<file path="config.mk">
export PLATFORM = asap7
export DESIGN_NAME = scan_adder_misr_flat
export DESIGN_NICKNAME = d
export VERILOG_FILES = /design/src/rtl/dft_pkg.sv /design/src/rtl/scan_adder_misr_if.sv /design/src/rtl/scan_adder_misr_misr_step.sv /design/src/rtl/scan_adder_misr.sv /design/src/flat_wrapper.sv
export SDC_FILE = /design/constraint.sdc
export NUM_CORES = 1
export LEC_CHECK = 0
export ABC_CLOCK_PERIOD_IN_PS = 207
export BUFFER_PORTS_ARGS = -buffer_cell BUFx2_ASAP7_75t_R
export CORE_AREA = 1.5 1.5 8.9 6.2
export CORNER = BC
export CTS_BUF_LIST = BUFx8_ASAP7_75t_R
export DETAILED_ROUTE_END_ITERATION = 10
export DIE_AREA = 0 0 10.4 7.7
export PLACE_DENSITY = 0.81
export SLEW_MARGIN = 15
export SYNTH_ARGS = -nofsm -noshare
export SYNTH_HDL_FRONTEND = slang
export SYNTH_SLANG_ARGS = --single-unit
</file>
<file path="constraint.sdc">
# times in ps, capacitances in fF
create_clock -name CK -period 207 [get_ports CK]
set_input_delay 10.35 -clock CK [delete_from_list [all_inputs] [get_ports CK]]
set_output_delay 10.35 -clock CK [all_outputs]
set_load 2 [all_outputs]
</file>
<file path="src/rtl/dft_pkg.sv">
// Shared DFT definitions for the scan adder family.
//   mode_e          : per-edge operating mode after priority decode
//   decode_mode()   : scan_enable > hold > misr_en > functional
//   chain_len()     : scan chain length for a WIDTH-bit registered adder
//   DEFAULT_MISR_POLY : x^5+x^2+1 taps for the 5-bit signature at WIDTH=4
package dft_pkg;

  typedef enum logic [1:0] {
    SHIFT = 2'd0,
    HOLD  = 2'd1,
    MISR  = 2'd2,
    FUNC  = 2'd3
  } mode_e;

  localparam logic [4:0] DEFAULT_MISR_POLY = 5'b00101;

  // a_q + b_q + sum_q (sum is one bit wider than the operands)
  function automatic int chain_len(input int width);
    return 3 * width + 1;
  endfunction

  function automatic mode_e decode_mode(input logic scan_enable,
                                        input logic hold,
                                        input logic misr_en);
    if (scan_enable) return SHIFT;
    if (hold)        return HOLD;
    if (misr_en)     return MISR;
    return FUNC;
  endfunction

endpackage

</file>
<file path="src/rtl/scan_adder_misr_if.sv">
// Control/data bundle for scan_adder_misr.
//   master : drives mode controls, scan_in and operands; samples results
//   slave  : the adder itself
// CW is derived from WIDTH and is not meant to be overridden.
interface scan_adder_misr_if
  import dft_pkg::*;
#(
  parameter int WIDTH = 4
);
  localparam int CW = $clog2(chain_len(WIDTH) + 1);

  logic             scan_enable;
  logic             hold;
  logic             misr_en;
  logic             scan_in;
  logic [WIDTH-1:0] a;
  logic [WIDTH-1:0] b;
  logic [WIDTH:0]   sum;
  logic             scan_out;
  logic [CW-1:0]    shift_count;
  logic             chain_full;

  modport master (
    output scan_enable, hold, misr_en, scan_in, a, b,
    input  sum, scan_out, shift_count, chain_full
  );

  modport slave (
    input  scan_enable, hold, misr_en, scan_in, a, b,
    output sum, scan_out, shift_count, chain_full
  );
endinterface

</file>
<file path="src/rtl/scan_adder_misr_misr_step.sv">
// misr_step: combinational next-signature of a (WIDTH+1)-bit MISR.
//   sig  : current signature
//   data : parallel word folded into the signature
//   nxt  : shifted signature, reduced by POLY when the MSB falls out, xor data
module misr_step #(
  parameter int             WIDTH = 4,
  parameter logic [WIDTH:0] POLY  = 5'b00101
) (
  input  logic [WIDTH:0] sig,
  input  logic [WIDTH:0] data,
  output logic [WIDTH:0] nxt
);
  assign nxt = {sig[WIDTH-1:0], 1'b0} ^ (sig[WIDTH] ? POLY : '0) ^ data;
endmodule

</file>
<file path="src/rtl/scan_adder_misr.sv">
// scan_adder_misr: registered WIDTH-bit adder with a full scan chain,
// MISR signature compaction into the sum register, hold, and a shift counter
// that pulses chain_full after every L consecutive shift edges.
//   CK, rst_n : clock (rising edge), async active-low reset
//   bus       : slave side of scan_adder_misr_if (controls, operands, results)
// Chain order: scan_in -> a_q[0..W-1] -> b_q[0..W-1] -> sum_q[0..W] -> scan_out
module scan_adder_misr
  import dft_pkg::*;
#(
  parameter int             WIDTH     = 4,
  parameter logic [WIDTH:0] MISR_POLY = DEFAULT_MISR_POLY
) (
  input  logic                     CK,
  input  logic                     rst_n,
  scan_adder_misr_if.slave         bus
);
  localparam int L  = chain_len(WIDTH);
  localparam int CW = $clog2(L + 1);

  logic [WIDTH-1:0] a_q, a_d, b_q, b_d;
  logic [WIDTH:0]   sum_q, sum_d;
  logic [CW-1:0]    cnt_q, cnt_d;
  logic             full_q, full_d;

  logic [WIDTH:0]   add_res, misr_nxt;
  logic [L-1:0]     chain_q, chain_nxt;
  mode_e            mode;

  // Packing sum/b/a this way puts a_q[0] at bit 0, so a left shift walks the
  // chain in scan order and the MSB (sum_q[WIDTH]) is what leaves.
  assign chain_q   = {sum_q, b_q, a_q};
  assign chain_nxt = {chain_q[L-2:0], bus.scan_in};
  assign add_res   = {1'b0, a_q} + {1'b0, b_q};

  misr_step #(.WIDTH(WIDTH), .POLY(MISR_POLY)) u_misr (
    .sig  (sum_q),
    .data (add_res),
    .nxt  (misr_nxt)
  );

  always_comb begin
    mode   = decode_mode(bus.scan_enable, bus.hold, bus.misr_en);
    a_d    = a_q;
    b_d    = b_q;
    sum_d  = sum_q;
    cnt_d  = '0;     // any non-shift edge drops a partial count
    full_d = 1'b0;
    unique case (mode)
      SHIFT: begin
        {sum_d, b_d, a_d} = chain_nxt;
        // wrap on the L-th shift; the pulse lands in the following cycle
        if (cnt_q == CW'(L - 1)) full_d = 1'b1;
        else                     cnt_d  = cnt_q + CW'(1);
      end
      HOLD: begin
      end
      MISR: begin
        a_d   = bus.a;
        b_d   = bus.b;
        sum_d = misr_nxt;
      end
      FUNC: begin
        a_d   = bus.a;
        b_d   = bus.b;
        sum_d = add_res;
      end
    endcase
  end

  always_ff @(posedge CK or negedge rst_n) begin
    if (!rst_n) begin
      a_q    <= '0;
      b_q    <= '0;
      sum_q  <= '0;
      cnt_q  <= '0;
      full_q <= 1'b0;
    end else begin
      a_q    <= a_d;
      b_q    <= b_d;
      sum_q  <= sum_d;
      cnt_q  <= cnt_d;
      full_q <= full_d;
    end
  end

  assign bus.sum         = sum_q;
  assign bus.scan_out    = sum_q[WIDTH];
  assign bus.shift_count = cnt_q;
  assign bus.chain_full  = full_q;

endmodule

</file>
<file path="src/flat_wrapper.sv">
// flat-port wrapper written by rule: the top's interface ports become plain ports
module scan_adder_misr_flat import dft_pkg::*;
#(
  parameter int             WIDTH     = 4,
  parameter logic [WIDTH:0] MISR_POLY = DEFAULT_MISR_POLY
)
  (CK, rst_n, bus_scan_enable, bus_hold, bus_misr_en, bus_scan_in, bus_a, bus_b, bus_sum, bus_scan_out, bus_shift_count, bus_chain_full);
  scan_adder_misr_if #(.WIDTH(WIDTH)) bus_i ();
  input  logic CK;
  input  logic rst_n;
  input wire logic [$bits(bus_i.scan_enable)-1:0] bus_scan_enable;
  input wire logic [$bits(bus_i.hold)-1:0] bus_hold;
  input wire logic [$bits(bus_i.misr_en)-1:0] bus_misr_en;
  input wire logic [$bits(bus_i.scan_in)-1:0] bus_scan_in;
  input wire logic [$bits(bus_i.a)-1:0] bus_a;
  input wire logic [$bits(bus_i.b)-1:0] bus_b;
  output wire logic [$bits(bus_i.sum)-1:0] bus_sum;
  output wire logic [$bits(bus_i.scan_out)-1:0] bus_scan_out;
  output wire logic [$bits(bus_i.shift_count)-1:0] bus_shift_count;
  output wire logic [$bits(bus_i.chain_full)-1:0] bus_chain_full;
  assign bus_i.scan_enable = bus_scan_enable;
  assign bus_i.hold = bus_hold;
  assign bus_i.misr_en = bus_misr_en;
  assign bus_i.scan_in = bus_scan_in;
  assign bus_i.a = bus_a;
  assign bus_i.b = bus_b;
  assign bus_sum = bus_i.sum;
  assign bus_scan_out = bus_i.scan_out;
  assign bus_shift_count = bus_i.shift_count;
  assign bus_chain_full = bus_i.chain_full;
  scan_adder_misr #(.WIDTH(WIDTH), .MISR_POLY(MISR_POLY)) u_core (.CK(CK), .rst_n(rst_n), .bus(bus_i));
endmodule
</file>
==> impl_metrics.tcl, run 1 <==
set metrics [dict create \
    status "finished, final reports clean" \
    setup_viol 0 \
    cts_setup_buffers 0 \
    cts.sinks 18 \
    setup_tns_ps 0 \
    switchingPower_mw 0.153 \
    cts_buffers 3 \
    numPortBuffers 24 \
    startpoint "u_core.a_q[1]" \
    track_usage 0.0575 \
    htree_levels 1 \
    vias 1302 \
    ys.warnings.count 1 \
    start_util 0.541 \
    pwr-share-seq 0.327 \
    place_hpwl_um 281 \
    crit_end "u_core.bus.sum[4]" \
    design_area_um2 21.2 \
    slew-limit-headroom 0.789 \
    peakVddDrop_mv 6.01 \
    postSynth.asyncResetShare 1.00 \
    swShare 0.322 \
    clock_path_buffers 2 \
    powerDensity_nw_per_um2 22400 \
    skew_ps 1.01 \
    clockPowerShare 0.276 \
    r2r-end "u_core.bus.sum[4]" \
    rr_startpoint "u_core.a_q[1]" \
    fin_crit_ps 191 \
    place_area_um2 20.3 \
    grt-ovfl-total 0 \
    rsz0062_at_grt "false" \
    drc 0 \
    pwr-share-comb 0.398 \
    max_freq_mhz 5250 \
    place_inst 191 \
    rows 16 \
    die_w_um 10.4 \
    vias_per_cell 6.58 \
    slew_viol_final 0 \
    finalCritPeriodShare 0.920 \
    rr_worst_depth 6 \
    cts_root_buf "BUFx8" \
    ios 25 \
    arrival_ps 210 \
    synth_top_cells_by_area "DFFASRHQNx1 40%, OA211x2 6.8%, AO21x1 6.1%, AOI21x1 4.8%, XNOR2x2 4.7%" \
    ant_nets 0 \
    min_path_type "in -> reg" \
    die_area_um2 80.1 \
    intPower_mw 0.322 \
    gp_congestion 0.509 \
    area_delta_synth_final_pct 23.6 \
    ys_ff_latch 18 \
    rrSetupSlack_ps 16 \
    post_drt_wl_per_cell_um 1.83 \
    synth.top_cell.area_share 0.398 \
    postSynthAreaPerCell_um2 0.142 \
    routed_wl_um 362 \
    first_pass_iters 3 \
    clk_latency_ps 34 \
    tritoncts "done" \
    synth_area_um2 17.2 \
    grt_pass1_vias 1227 \
    multi_input_area_um2 8.81 \
    worst_setup_path_start_kind "register" \
    worstMarginPinSlew_ps 67.6 \
    fin_nets 182 \
    cap_violations 0 \
    yosysTopAreaCell "DFFASRHQNx1" \
    yosysUniqueCellTypes 32 \
    power.total_mw 0.474 \
    insertedDiodeCount 0 \
    grt_max_degree 20 \
    p_leak_nw 10.7 \
    endpoint_kind "register" \
    required_ps 227 \
    seqCellArea_um2 6.82 \
    hold_viol 0 \
    stdcell_count 198 \
    critPathKind "reg -> reg" \
    die_y_um 7.70 \
    num-fill-cells 189 \
    post-route-util 0.669 \
    cp_max_fo 5 \
    clk_pin_slew_ps 11 \
    design.core.area_um2 31.7 \
    grt_pass1_wl_um 592 \
    synth_seq_area_share 0.398 \
    drt_iter0_markers 23 \
    synthCells 121 \
    drive_above_1_share 0.422 \
    synth_ff_type "DFFASRHQNx1" \
]
==> placed cells by master, fill, tap and decap left out, types with 3 or more instances in the layout <==
| cell | netlist | final |
|---|---|---|
| NAND2x1 | 8 | 8 |
| XNOR2x2 | 5 | 5 |
| INVx1 | 16 | 16 |
| BUFx2 | 6 | 27 |
| AND2x2 | 5 | 5 |
| AOI21x1 | 7 | 7 |
| BUFx3 | 0 | 5 |
| DFFASRHQNx1 | 18 | 18 |
| BUFx8 | 0 | 4 |
| XOR2x2 | 3 | 3 |
| OR3x1 | 3 | 3 |
| TIEHIx1 | 1 | 18 |
| OA211x2 | 10 | 10 |
| AO21x1 | 12 | 12 |
==> cells in the mapped netlist, types with 2 or more instances <==
cell         count
AND2x2           5
AND3x1           2
AO21x1          12
AO22x1           2
AOI21x1          7
BUFx2            6
BUFx6f           2
DFFASRHQNx1     18
INVx1           16
MAJx2            2
NAND2x1          8
NOR2x1           2
OA211x2         10
OA21x2           2
OR2x2            2
OR3x1            3
XNOR2x2          5
XOR2x2           3
==> metal layers <==
layer / up-vias / wire length, um / global-route usage
M7: - / 0 / 0
M5: 0 / 11 / 0.0118
M2: 710 / 141 / 0.132
M1: 480 / - / -
M6: 0 / 0 / 0
M4: 17 / 41 / 0.0260
M3: 95 / 168 / 0.110
==> flip-flops by register name (all words and copies together) (netlist names) <==
register                cells
u_core.bus.sum              5
u_core.a_q                  4
u_core.b_q                  4
u_core.bus.shift_count      4
u_core.bus.chain_full       1
==> logic make-up after synthesis <==
kind of cell    Yosys count  synth area share
compound gates           39             0.260
flops                    18             0.398
fa+ha+maj                 3            0.0272
other cells               1           0.00255
simple gates             26             0.141
buf+inv                  25            0.0867
xor+xnor                  9            0.0850
==> critical path, stage by stage, from the launching register on <==
cell	delay, ps
DFFASRHQNx1	58
FAx1	32
INVx1	12
MAJx2	22
MAJx2	21
OA22x2	20
OAI22x1	11
==> how the worst min path moves through the flow <==
stage                      startpoint                 to  cells past startpoint
after CTS                 bus_scan_in      u_core.a_q[0]                      3
final                     bus_scan_in      u_core.a_q[0]                      3
after global placement          rst_n  u_core.bus.sum[0]                      1
after global routing      bus_scan_in      u_core.a_q[0]                      3
after detailed placement        rst_n  u_core.bus.sum[0]                      1
after floorplan                 rst_n      u_core.a_q[0]                      0
==> power groups by stage <==
stage	Sequential [mW]	Clock [mW]	Combinational [mW]
floorplan	0.154	0	0.154
global placement	0.156	0	0.185
detailed placement	0.157	0	0.188
CTS	0.155	0.132	0.189
global route	0.156	0.136	0.197
finish	0.155	0.131	0.189
==> cell type report <==
type | instances | area share
Clock buffer | 4 | 0.0330
Inverter | 17 | 0.0357
Multi-Input combinational cell | 77 | 0.415
Sequential cell | 18 | 0.322
Tap cell | 32 | 0.0440
Tie cell | 18 | 0.0371
Timing Repair Buffer | 32 | 0.113
==> per-stage QoR <==
step,hold slack (ps),setup WS [ps]
CTS,0.549,17.8
floorplan,-6.55,14.0
global route,0.499,11.8
finish,0.289,16.5
detailed placement,18.6,19.3
global placement,17.4,23.7
==> what timing repair did <==
item                       CTS  global route
setup endpoints to repair    0             0
gates resized for setup      0             0
hold buffers                 3             0
hold endpoints to repair    20             0
(Power assumes the default switching activity.)
==> run 2, diff against run 1 <==
Settings changed: ABC_CLOCK_PERIOD_IN_PS 207 to 230, RECOVER_POWER from default to 100.
Clock period 207 ps to 230 ps, I/O delays scaled along.
==> run 2 against run 1 <==
Net effect: routed wire length decreased by 2.5%; combinational power decreased by 11%; die area unchanged; count of clock-buffer cells in the layout unchanged; register-to-register slack improved by 22 ps; largest cell class unchanged; largest power group unchanged.
==> impl_metrics.tcl, run 2 (synthesis gave the netlist of run 1 again) <==
set metrics [dict create \
    place_hpwl_um 270 \
    post-route-util 0.665 \
    die_area_um2 80.1 \
    numPortBuffers 24 \
    ant_nets 0 \
    grt_pass1_wl_um 571 \
    min-delay-start "bus_scan_in" \
    rrSetupSlack_ps 39 \
    worstMarginPinSlew_ps 68.9 \
    design_area_um2 21.1 \
    final_cell_mix "29 x BUFx2, 18 x DFFASRHQNx1, 18 x TIEHIx1" \
    cts_hold_buffers 3 \
    first_pass_iters 3 \
    cp_slowest_cell "DFFASRHQNx1" \
    dp_slack_ps 41.0 \
    clk_pin_slew_ps 11 \
    slew-limit-headroom 0.785 \
    setup_viol 0 \
    cp_max_fo 5 \
    finalCritPeriodShare 0.832 \
    cts_resized 0 \
    vias_per_cell 6.57 \
    area_delta_synth_final_pct 22.9 \
    setup_slack_ps 38.6 \
    clock_path_buffers 2 \
    required_ps 250 \
    slew_viol_final 0 \
    rows 16 \
    path_delay_family "adder cells" \
    hold_slack_ps 0.942 \
    place_inst 190 \
    rsz0062_at_grt "false" \
    stdcell_count 197 \
    hold_viol 0 \
    p_leak_nw 10.6 \
    status "finished, final reports clean" \
    max_stage_delay_ps 57 \
    powerDensity_nw_per_um2 20200 \
    r2r-end "u_core.bus.sum[4]" \
    min_path_type "in -> reg" \
    peakVddDrop_mv 4.79 \
    post_drt_wl_per_cell_um 1.79 \
    drt_iter0_markers 21 \
    start_util 0.541 \
    ios 25 \
    fin_nets 181 \
    largest_reg_flops 5 \
    grt_max_degree 20 \
    critPathKind "reg -> reg" \
    arrival_ps 212 \
    power.total_mw 0.427 \
    cts.sinks 18 \
    cts_setup_buffers 0 \
    cts_buffers 3 \
    setup_tns_ps 0 \
    skew_ps 1.68 \
    crit_top_cell "MAJx2" \
    grt_pass1_vias 1166 \
    rr_startpoint "u_core.a_q[1]" \
    insertedDiodeCount 0 \
    drive_above_1_share 0.418 \
    grt-ovfl-total 0 \
    rr_worst_depth 6 \
    cts_root_buf "BUFx8" \
    fin_crit_ps 191 \
    design.core.area_um2 31.7 \
    cap_violations 0 \
    tritoncts "done" \
    endpoint_kind "register" \
    max_freq_mhz 5220 \
    hold_depth 3 \
    layout_commonest_cell "BUFx2" \
    htree_levels 1 \
    hold-path-endpoint "u_core.a_q[0]" \
    die_y_um 7.70 \
    die_w_um 10.4 \
    track_usage 0.0579 \
    worst_setup_path_start_kind "register" \
    path_cells "FAx1, INVx1, MAJx2, MAJx2, OA22x2, OAI22x1" \
    gp_congestion 0.515 \
    drc 0 \
    clk_latency_ps 34 \
    routed_wl_um 353 \
    vias 1295 \
    critPathBufInv 1 \
    place_area_um2 20.2 \
]
[run 2: cell types whose count changed in the layout (fill, tap and decap cells not counted), sizes merged]
cell	delta
BUF	-1
[run 2: how the worst max path moves through the flow]
stage                   from                 to  slack (ps)  cells past startpoint
6_report       u_core.a_q[1]  u_core.bus.sum[4]          39                      6
3_3_place_gp   u_core.a_q[1]  u_core.bus.sum[4]          44                      6
3_5_place_dp   u_core.a_q[1]  u_core.bus.sum[4]          41                      6
5_1_grt        u_core.a_q[1]  u_core.bus.sum[4]          34                      6
4_1_cts        u_core.a_q[1]  u_core.bus.sum[4]          40                      6
2_1_floorplan  u_core.b_q[0]  u_core.bus.sum[2]          37                      6
[run 2: power by group]
group	switching, mW	internal [mW]
clock	0.0401	0.0785
combinational	0.0750	0.0926
sequential	0.0234	0.117
total	0.139	0.288
[run 2: per-layer routing]
layer / vias up / track usage / wire [um]
M1: 479 / - / -
M2: 680 / 0.132 / 125
M3: 115 / 0.101 / 157
M4: 21 / 0.0270 / 52
M5: 0 / 0.0257 / 18
M6: 0 / 0 / 0
M7: - / 0 / 0
[run 2: tightest hold or removal path: cells and delay by family]
kind | cells | cell delay [ps]
compound gates | 1 | 12
buf+inv | 1 | 10
simple gates | 1 | 12
[run 2: layout make-up]
type / count / area, um2
Tap cell: 32 / 0.933
Multi-Input combinational cell: 77 / 8.81
Fill cell: 177 / 10.6
Timing Repair Buffer: 31 / 2.29
Clock buffer: 4 / 0.700
Sequential cell: 18 / 6.82
Tie cell: 18 / 0.787
Inverter: 17 / 0.758
==> run 3, diff against run 2 <==
Settings changed: ABC_AREA from default to 1, ABC_CLOCK_PERIOD_IN_PS 230 to 156, CORE_AREA 1.5 1.5 8.9 6.2 to 1.5 1.5 9 6.3, DIE_AREA 0 0 10.4 7.7 to 0 0 10.5 7.8.
Clock period 230 ps to 156 ps, I/O delays scaled along.
==> run 3 against run 2 <==
Net effect: largest cell class unchanged; final cell count up 13%; setup slack lost 54 ps; non-clock buffer count grew 14; clock skew down 0.66 ps; cell area up 5.1%; combinational power rose by 52%; the flow now finishes with violations (negative setup slack); first-iteration DRC count shrank 43%; routed wire length is 7.4% lower; power up 46%; critical path depth unchanged; sequential share of layout area is 1.6 points lower.
==> impl_metrics.tcl, run 3 <==
set metrics [dict create \
    vias_per_cell 5.89 \
    grt_pass1_vias 1287 \
    finalCritPeriodShare 1.10 \
    arrival_ps 192 \
    synth_seq_area_share 0.404 \
    ys.warnings.count 1 \
    drt_iter0_markers 12 \
    start_util 0.494 \
    fin_nets 204 \
    r2r-end "u_core.bus.sum[1]" \
    rr_worst_depth 6 \
    critPathKind "reg -> reg" \
    ant_nets 0 \
    setup_slack_ps -15.5 \
    skew_ps 1.02 \
    synth_area_um2 16.9 \
    cts.sinks 18 \
    cts_root_buf "BUFx8" \
    required_ps 176 \
    post_drt_wl_per_cell_um 1.47 \
    fin_crit_ps 172 \
    status "complete, but fails checks" \
    synth_ff_type "DFFASRHQNx1" \
    htree_levels 1 \
    routed_wl_um 327 \
    powerDensity_nw_per_um2 28100 \
    rr_startpoint "u_core.a_q[0]" \
    numPortBuffers 24 \
    layout_commonest_cell "BUFx2" \
    setup_viol 4 \
    yosysMostFrequentCell "INVx1" \
    worst_setup_path_start_kind "register" \
    slew_viol_final 0 \
    ios 25 \
    synthCells 127 \
    grt_pass1_wl_um 530 \
    endpoint_kind "register" \
    synth_common_cells "26 x INVx1, 18 x DFFASRHQNx1, 14 x AO21x1" \
    insertedDiodeCount 0 \
    place_inst 203 \
    drc 0 \
    peakVddDrop_mv 8.01 \
    design.core.area_um2 34.2 \
    cts_setup_buffers 0 \
    die_w_um 10.5 \
    hold_slack_ps 0.645 \
    postSynth.asyncResetShare 1.00 \
    gp_congestion 0.496 \
    largest_reg_flops 5 \
    die_area_um2 81.9 \
    clk_pin_slew_ps 11 \
    grt_max_degree 19 \
    yosysUniqueCellTypes 27 \
    grt-ovfl-total 0 \
    stdcell_count 222 \
    startpoint "u_core.a_q[0]" \
    min_path_type "in -> reg" \
    design_area_um2 22.2 \
    ys_ff_latch 18 \
    cp_max_fo 2 \
    first_pass_iters 2 \
    place_area_um2 20.4 \
    clock_path_buffers 2 \
    track_usage 0.0494 \
    rsz0062_at_grt "true" \
    p_leak_nw 10.9 \
    synth.top_cell.area_share 0.404 \
    tritoncts "done" \
    synth_top_cells_by_area "DFFASRHQNx1 40%, AO21x1 7.2%, AO22x1 7.0%, INVx1 6.7%, NAND2x1 5.7%" \
    rrSetupSlack_ps -16 \
    final_cell_mix "40 x BUFx2, 25 x INVx1, 18 x DFFASRHQNx1, 18 x TIEHIx1, 14 x AO21x1" \
    max_freq_mhz 5830 \
    slew-limit-headroom 0.824 \
    violations "negative setup slack" \
    num-fill-cells 182 \
    die_y_um 7.80 \
    hold_viol 0 \
    cts_buffers 3 \
    power.total_mw 0.624 \
    area_delta_synth_final_pct 31.2 \
    cap_violations 0 \
    crit_end "u_core.bus.sum[1]" \
    yosysTopAreaCell "DFFASRHQNx1" \
    postSynthAreaPerCell_um2 0.133 \
    clk_latency_ps 33 \
    vias 1308 \
    rows 17 \
    worstMarginPinSlew_ps 56.2 \
    place_hpwl_um 260 \
    drive_above_1_share 0.372 \
]
[run 3: through the flow]
step	setup WS (ps)	util	TNS (ps)
floorplan	-15.2	-	-29.6
global placement	-9.75	0.596	-19.5
detailed placement	-13.9	0.596	-32.0
CTS	-16.3	0.646	-38.5
global route	-21.2	0.648	-62.7
finish	-15.5	0.648	-39.0
[run 3: kinds of logic after synthesis]
group / synth area share
flops: 0.404
simple gates: 0.149
compound gates: 0.239
xor+xnor: 0.0777
fa+ha+maj: 0.0121
other cells: 0.00259
buf+inv: 0.116
[run 3: where the power goes]
| part | switching, mW | total, mW | leakage, nW | internal, mW |
|---|---|---|---|---|
| clock network | 0.0576 | 0.173 | 0.609 | 0.116 |
| logic | 0.124 | 0.256 | 8.31 | 0.132 |
| registers | 0.0245 | 0.194 | 2.00 | 0.170 |
[run 3: worst max-delay path, cell delays in order, from the launching register on]
cell         delay, ps
DFFASRHQNx1         45
NOR2x1              15
INVx2                9
FAx1                37
AND2x2              19
XNOR2x2             20
AO21x1              13
[run 3: repair_timing]
item	CTS	global route
pin swaps	3	1
hold buffers	14	1
resized for setup	0	1
endpoints found under the setup margin	4	4
endpoints found under the hold margin	26	1
[run 3: area by class of cell]
class / count / area (um2) / share of cell area
multi-input combinational: 73 / 8.08 / 0.364
timing repair buffer: 45 / 3.35 / 0.151
sequential: 18 / 6.82 / 0.308
inverter: 30 / 1.44 / 0.0651
tap: 34 / 0.991 / 0.0447
clock buffer: 4 / 0.700 / 0.0316
tie: 18 / 0.787 / 0.0355
[run 3: layer usage]
layer,track usage,wire (um),part of all wire,vias to the layer above
M1,-,-,-,496
M2,0.107,116,0.35,719
M3,0.100,154,0.47,73
M4,0.0161,36,0.11,20
M5,0.0181,19,0.058,0
M6,0,0,0,0
M7,0,0,0,-
[run 3: worst min path at each step]
stage	slack [ps]	depth (start not counted)	start	to
after global placement	16	1	rst_n	u_core.bus.sum[3]
after detailed placement	16	1	rst_n	u_core.bus.sum[3]
after CTS	0.5	3	bus_b[2]	u_core.b_q[2]
after global routing	0.2	3	bus_hold	u_core.bus.sum[2]
final	0.6	3	bus_hold	u_core.bus.sum[2]
after floorplan	-9	0	rst_n	u_core.a_q[0]
